## src/rtl/uart_operand_assembler.sv

```systemverilog
// Frames UART bytes into two checksummed operands for the multiplier,
// with inter-byte timeout and output overrun reporting.
module uart_operand_assembler #(
  parameter int          OP_BYTES       = 2,
  parameter logic [7:0]  HEADER         = 8'hA5,
  parameter logic [23:0] TIMEOUT_CYCLES = 24'd104160
) (
  input  logic                  uart_clock,
  input  logic                  uart_reset,
  input  logic [7:0]            rx_data,
  input  logic                  rx_valid,
  output logic [8*OP_BYTES-1:0] op_a,
  output logic [8*OP_BYTES-1:0] op_b,
  output logic                  op_valid,
  input  logic                  op_ready,
  output logic                  frame_error,
  output logic [1:0]            error_code
);

  localparam int W  = 8 * OP_BYTES;
  localparam int CW = $clog2(OP_BYTES + 1);

  typedef enum logic [1:0] {
    IDLE,
    LOAD_A,
    LOAD_B,
    CHECK_BYTE
  } state_t;

  state_t         state_q;
  logic           rx_valid_q;
  logic [CW-1:0]  byte_cnt_q;
  logic [7:0]     acc_q;
  logic [23:0]    tmo_q;
  logic [W-1:0]   sha_q;
  logic [W-1:0]   shb_q;
  logic [W-1:0]   op_a_q;
  logic [W-1:0]   op_b_q;
  logic           op_valid_q;
  logic           frame_error_q;
  logic [1:0]     error_code_q;

  logic           byte_stb;
  logic           last_byte;
  logic           tmo_hit;
  logic           can_load;
  logic [W-1:0]   sha_d;
  logic [W-1:0]   shb_d;

  assign byte_stb  = rx_valid & ~rx_valid_q;
  assign last_byte = byte_cnt_q == CW'(OP_BYTES - 1);
  assign tmo_hit   = tmo_q == TIMEOUT_CYCLES - 24'd1;
  assign can_load  = ~op_valid_q | op_ready;
  assign sha_d     = (sha_q << 8) | W'(rx_data);
  assign shb_d     = (shb_q << 8) | W'(rx_data);

  always_ff @(posedge uart_clock or negedge uart_reset) begin
    if (!uart_reset) begin
      state_q       <= IDLE;
      rx_valid_q    <= 1'b0;
      byte_cnt_q    <= '0;
      acc_q         <= '0;
      tmo_q         <= '0;
      sha_q         <= '0;
      shb_q         <= '0;
      op_a_q        <= '0;
      op_b_q        <= '0;
      op_valid_q    <= 1'b0;
      frame_error_q <= 1'b0;
      error_code_q  <= 2'b00;
    end else begin
      rx_valid_q    <= rx_valid;
      frame_error_q <= 1'b0;
      if (op_valid_q && op_ready)
        op_valid_q <= 1'b0;

      if (state_q == IDLE) begin
        tmo_q <= '0;
        if (byte_stb && rx_data == HEADER) begin
          state_q    <= LOAD_A;
          byte_cnt_q <= '0;
          acc_q      <= '0;
        end
      end else if (!byte_stb) begin
        if (tmo_hit) begin
          state_q       <= IDLE;
          frame_error_q <= 1'b1;
          error_code_q  <= 2'b10;
        end else begin
          tmo_q <= tmo_q + 24'd1;
        end
      end else begin
        tmo_q <= '0;
        case (state_q)
          LOAD_A: begin
            sha_q      <= sha_d;
            acc_q      <= acc_q ^ rx_data;
            byte_cnt_q <= last_byte ? '0 : byte_cnt_q + CW'(1);
            if (last_byte)
              state_q <= LOAD_B;
          end
          LOAD_B: begin
            shb_q      <= shb_d;
            acc_q      <= acc_q ^ rx_data;
            byte_cnt_q <= last_byte ? '0 : byte_cnt_q + CW'(1);
            if (last_byte)
              state_q <= CHECK_BYTE;
          end
          CHECK_BYTE: begin
            state_q <= IDLE;
            if (rx_data != acc_q) begin
              frame_error_q <= 1'b1;
              error_code_q  <= 2'b01;
            end else if (can_load) begin
              // a commit overrides a same-cycle acceptance
              op_a_q     <= sha_q;
              op_b_q     <= shb_q;
              op_valid_q <= 1'b1;
            end else begin
              frame_error_q <= 1'b1;
              error_code_q  <= 2'b11;
            end
          end
          default: state_q <= IDLE;
        endcase
      end
    end
  end

  assign op_a        = op_a_q;
  assign op_b        = op_b_q;
  assign op_valid    = op_valid_q;
  assign frame_error = frame_error_q;
  assign error_code  = error_code_q;

endmodule
```

## config.mk

```make
export PLATFORM = asap7
export DESIGN_NAME = uart_operand_assembler
export DESIGN_NICKNAME = d
export VERILOG_FILES = /design/src/rtl/uart_operand_assembler.sv
export SDC_FILE = /design/constraint.sdc
export NUM_CORES = 1
export LEC_CHECK = 0
export BUFFER_PORTS_ARGS = -buffer_cell BUFx4_ASAP7_75t_R
export CAP_MARGIN = 20
export CORE_AREA = 1.5 1.5 13.3 13.5
export CORNER = BC
export CTS_CLUSTER_DIAMETER = 8
export DETAILED_ROUTE_END_ITERATION = 6
export DIE_AREA = 0 0 14.8 15
export GPL_ROUTABILITY_DRIVEN = 0
export PLACE_DENSITY = 0.84
export SLEW_MARGIN = 25
export SYNTH_ARGS = -nofsm -noshare
export SYNTH_HDL_FRONTEND = slang
export SYNTH_SLANG_ARGS = --single-unit
export TNS_END_PERCENT = 20
```

## constraint.sdc

```tcl
# times in ps, capacitances in fF
create_clock -name uart_clock -period 394 [get_ports uart_clock]
set_clock_uncertainty 20 [all_clocks]
set_input_delay 19.7 -clock uart_clock [delete_from_list [all_inputs] [get_ports uart_clock]]
set_output_delay 19.7 -clock uart_clock [all_outputs]
set_load 3 [all_outputs]
```

# Yosys cells after proc, flatten, opt, wreduce, memory -nomap -nowiden

Cells that the tools add are included.

$add $sub $neg: 2
Eq/ne operators: 13
Muxes and demuxes: 36
Bitwise operators: 9
Reductions and logical operators: 14

Operators with widths:

| operator                                         | number |
|---|---|
| two-way mux 24 bit                               | 3 |
| two-way mux 2 bit                                | 16 |
| two-way mux 8 bit                                | 4 |
| OR 16 x 8 -> 16 bit                              | 2 |
| adder 24 x 1 -> 24 bit (second input constant)   | 1 |
| == test 24 x 17 -> 1 bit (second input constant) | 1 |
| two-way mux 1 bit                                | 12 |
| AND reduction 3 bit                              | 3 |
| == test 8 bit (second input constant)            | 1 |
| != test 4 bit (second input constant)            | 2 |
| != test 8 bit                                    | 1 |
| AND reduction 4 bit                              | 2 |
| bitwise XOR 8 bit                                | 1 |
| != test 3 x 2 -> 1 bit (second input constant)   | 2 |
| nonzero test 2 bit                               | 3 |
| AND reduction 5 bit                              | 1 |
| == test 2 x 1 -> 1 bit (second input constant)   | 2 |
| == test 2 bit (second input constant)            | 2 |
| != test 2 x 1 -> 1 bit (second input constant)   | 2 |
| inverter 1 bit                                   | 4 |
| case mux 2 bit (2 select lines)                  | 1 |
| nonzero test 3 bit                               | 1 |
| adder 2 x 1 -> 2 bit (second input constant)     | 1 |
| logical AND 1 bit                                | 2 |
| 4 further kinds                                  | 4 |

Flip-flop bits (word level): 105
Output and inout port bits: 36

# Logic depth before layout (Yosys ltp)

Word-level depth: 7
Gate-level depth with buffers: 8
Gate-level depth less buffers: 5

# Least setup slack after synthesis

No wires, ideal clock.

Path kind: reg2reg
Start: reg tmo_q[0]
End: reg tmo_q[22]
Library setup time: 14.8 ps
Arrival time: 196.1 ps
Slack: 163.1 ps
Stages on the path, launching flop included: 7
Buffers on the path: 1
Period minus slack after synthesis: 230.9 ps
Cell sequence: DFFASRHQNx1 -> OR5x1 -> OR3x1 -> BUFx6f -> OR5x1 -> NAND2x1 -> AND3x2

Cells in the longest elaborated chain, start to end: 4

RTL lines:

| item                   | line | text |
|---|---|---|
| from (decl)            | 34   | `logic [23:0] tmo_q;` |
| from (signal assigned) | 90   | `tmo_q <= tmo_q + 24'd1;` |
| adder 24 x 1 -> 24 bit | 90   |  |
| two-way mux 24 bit     | 85   | `if (tmo_hit) begin` |
| two-way mux 24 bit     | 84   | `end else if (!byte_stb) begin` |
| two-way mux 24 bit     | 77   | `if (state_q == IDLE) begin` |

Parallel ways exist; a longest one is shown, timed or not. The select of a mux whose other input is x is not followed.
A chain may end at the register's enable or synchronous reset.

# Worst setup path in the final report

Start: reg rx_valid_q
End: reg acc_q[4]

Cells in the longest elaborated chain, start to end: 5

RTL lines:

| item                                     | line | text |
|---|---|---|
| from (decl)                              | 31   | `logic rx_valid_q;` |
| from (signal assigned)                   | 72   | `rx_valid_q <= rx_valid;` |
| inverter 1 bit (*)                       | 50   | `assign byte_stb = rx_valid & ~rx_valid_q;` |
| bitwise AND 1 bit (*)                    | 50   |  |
| logical AND 1 bit                        | 79   | `if (byte_stb && rx_data == HEADER) begin` |
| != test 2 x 1 -> 1 bit (no source line)  | n/a  |  |
| AND reduction 3 bit (no source line) (*) | n/a  |  |
| to (signal assigned)                     | 97   | `acc_q <= acc_q ^ rx_data;` |
| to (signal assigned)                     | 104  | `acc_q <= acc_q ^ rx_data;` |
| to (decl)                                | 33   | `logic [7:0] acc_q;` |

Mark *: on every way between the ends. The rest lies on a longest branch, timed or not.

==> metrics <==
status finished with violations; failing checks hold timing; wire length per cell 1.78 µm; number of instances in the synthesized netlist 483; final count of negative-setup-slack endpoints 0; number of buffers created by CTS 9; post-route worst setup slack 127 ps; share of synthesized area occupied by flip-flops and latches 0.536; number of cells on the worst reg-to-reg path 5; number of buffers added for setup after CTS 0; internal power consumption 0.000564 W; setup repair after global routing missed its margin false; CTS Root Cell BUFx4; cell with the most instances after synthesis DFFASRHQNx1; setup slack of the worst register-to-register path 127 ps; pin count of the biggest net entering global routing 105; commonest register cell after synthesis DFFASRHQNx1; post-route standard cell area excluding fillers 89.1 µm²; share of post-route cells with drive strength above 1 0.291; net count reported at finish 677; CTS Buffer Depth 2; residual antenna-violating net count after detailed routing 0; Yosys Warn Count 1; final setup TNS 0 ps; PortBufs 47; clock net sink count 105; netlist area before placement 74.2 µm²; beginning of the worst register-to-register path rx_valid_q$_DFF_PN0_; Final Hold Vio Count 3; # DRC 0; fraction of power spent switching nets 0.335; PD cells 9530 nW/µm²; Global Route Usage Sum 0.0777; Gates resized, CTS repair 0; P&R area growth vs syn 20.1%; post-DR vias/cell 6.55; leakage component of the power 50.7 nW; flip-flop and latch count after synthesis 105; first-pass GRT wire length 2220 µm; Crit path required time 411 ps; Critical Path Sink Type register; type of origin of the critical path register; final worst hold slack -3.11 ps; worst voltage drop across the vdd grid 3.17 mV; antenna diode count 0; combinational cell fraction of total power 0.215; post-synth cell types 31; core occupancy in the finished layout 0.637; cell type with the highest aggregate area in the netlist DFFASRHQNx1; Max-slew headroom 0.244; sequential cell fraction of total power 0.523; TritonCTS clock tree done; routed length on M4 141 µm; post-synth top area share 0.536; vias in the first global route 4,524; number of DRC markers after the initial detailed-route iteration 204; transition at the pin with the smallest max-transition slack 242 ps; shortest clock period the worst path allows after layout 267 ps; row cnt 44; Placed Instance Area 84.3 µm²; vias post-DR 4,962; grt ovf 0; Die Outline Area 222 µm²; ports placed on the boundary 48; total core area 140 µm²; initial core utilization 0.531; Synth async-reset ratio 1.00; latest clock arrival within the worst-skew pair 51 ps; Max-Cap Viols 0; first-pass detailed-route iteration total 4; die span in y 15 µm; endpoint of the lowest-slack register-to-register path acc_q[4]$_DFFE_PN0P_; category of the critical setup timing path register to register; period utilisation layout 0.679; clock share of power 0.262; routed wire length 1350 µm; switching component of the power 0.000285 W; clock-pin slew on the worst setup and hold paths 24 ps; Commonest cells post-synth DFFASRHQNx1 (105), AND2x2 (58), INVx1 (58); minimum setup slack after placement 135 ps; Min-Delay Path Class primary input to asynchronous set/reset pin; biggest fanout along the worst timing path 11; synthesized area per cell 0.154 µm²; arrival time at the worst endpoint 284 ps; total length of routed M3 wires 687 µm; Clock H-tree levels 3; overall die width 14.8 µm; final number of max-transition violations 0; half-perimeter wire length after placement 903 µm; cells taking the most area after synthesis DFFASRHQNx1 (54%), AOI21x1 (8.0%), AND2x2 (6.8%), INVx1 (3.4%), NOR2x1 (3.3%); achievable clock frequency 3740 MHz; length of routed wiring on M2 474 µm
[worst max-delay path by stage]
stage	start	to	slack (ps)	cells after the start
global route	rx_valid_q$_DFF_PN0_	acc_q[2]$_DFFE_PN0P_	118	5
floorplan	tmo_q[0]$_DFFE_PN0P_	tmo_q[22]$_DFFE_PN0P_	163	6
detailed placement	rx_valid_q$_DFF_PN0_	acc_q[4]$_DFFE_PN0P_	135	5
CTS	rx_valid_q$_DFF_PN0_	acc_q[2]$_DFFE_PN0P_	130	5
finish	rx_valid_q$_DFF_PN0_	acc_q[4]$_DFFE_PN0P_	127	5
global placement	rx_valid_q$_DFF_PN0_	acc_q[2]$_DFFE_PN0P_	142	5
[metrics by stage]
stage	instances	total power [W]
finish	758	0.000849
global route	758	0.000873
CTS	756	0.000845
detailed placement	699	0.000612
global placement	699	0.000607
floorplan	587	0.000583
[layer usage]
layer / share of wire / GRT usage / vias up
M7: 0 / 0 / -
M6: 0 / 0 / 0
M5: 0.036 / 0.0263 / 0
M4: 0.10 / 0.0184 / 53
M3: 0.51 / 0.157 / 352
M2: 0.35 / 0.178 / 2708
M1: - / - / 1849
[cell families after synthesis]
logic type | count (synthesis) | synth area share
AOI/OAI and AO/OA | 98 | 0.149
DFF | 105 | 0.536
xor gates and xnor gates | 10 | 0.0216
buffers and inverters | 83 | 0.0611
and+or+nand+nor | 186 | 0.231
other | 1 | 0.000590
[cell type report]
cell class              instances  area, µm²
clock buffers                  11       1.22
clock inverters                 5      0.452
fillers                       633       50.8
inverters                      58       2.54
multi-input cells             294       29.8
flip-flops and latches        105       39.8
well taps                      88       2.57
tie cells                     105       4.59
repair buffers                 92       8.11
[flip-flops by register name, summed over array words and instances, names as in the netlist]
| signal | cells |
|---|---|
| op_a | 16 |
| op_b | 16 |
| byte_cnt_q | 2 |
| shb_q | 16 |
| error_code | 2 |
| sha_q | 16 |
| frame_error | 1 |
| state_q | 2 |
| rx_valid_q | 1 |
| acc_q | 8 |
| op_valid | 1 |
| tmo_q | 24 |
[critical path: stages, from the launching register on]
cell and delay [ps]:
DFFASRHQNx1 56, NAND2x1 29, OR3x1 52, NAND2x2 28, AOI21x1 37, AO221x1 28
[timing repair]
| action | in CTS | in global routing |
|---|---|---|
| setup endpoints to repair | 0 | 0 |
| hold endpoints to repair | 134 | 5 |
| hold buffers | 41 | 2 |
[power by group through the flow]
stage | clock network, W | logic [W] | registers [W]
6_report | 0.000223 | 0.000183 | 0.000444
5_1_grt | 0.000235 | 0.000191 | 0.000447
4_1_cts | 0.000224 | 0.000179 | 0.000442
3_3_place_gp | 0 | 0.000156 | 0.000452
3_5_place_dp | 0 | 0.000159 | 0.000453
2_1_floorplan | 0 | 0.000140 | 0.000443
[cells in the final DEF, fill, tap and decap left out, types with 4 or more instances in the layout]
master,synthesis,layout
DFFASRHQNx1,105,105
TIEHIx1,1,105
INVx1,58,58
AND2x2,58,58
BUFx4,0,56
AOI21x1,51,51
BUFx2,17,44
NOR2x1,28,28
AND3x1,25,25
NAND2x1,21,21
AO21x1,20,20
OR3x1,16,16
AND4x1,13,13
AO221x1,10,10
XOR2x2,9,9
OR4x1,8,8
OAI21x1,8,8
OA21x2,6,6
OR2x2,4,4
No activity file was read; power rests on OpenSTA's default activity.
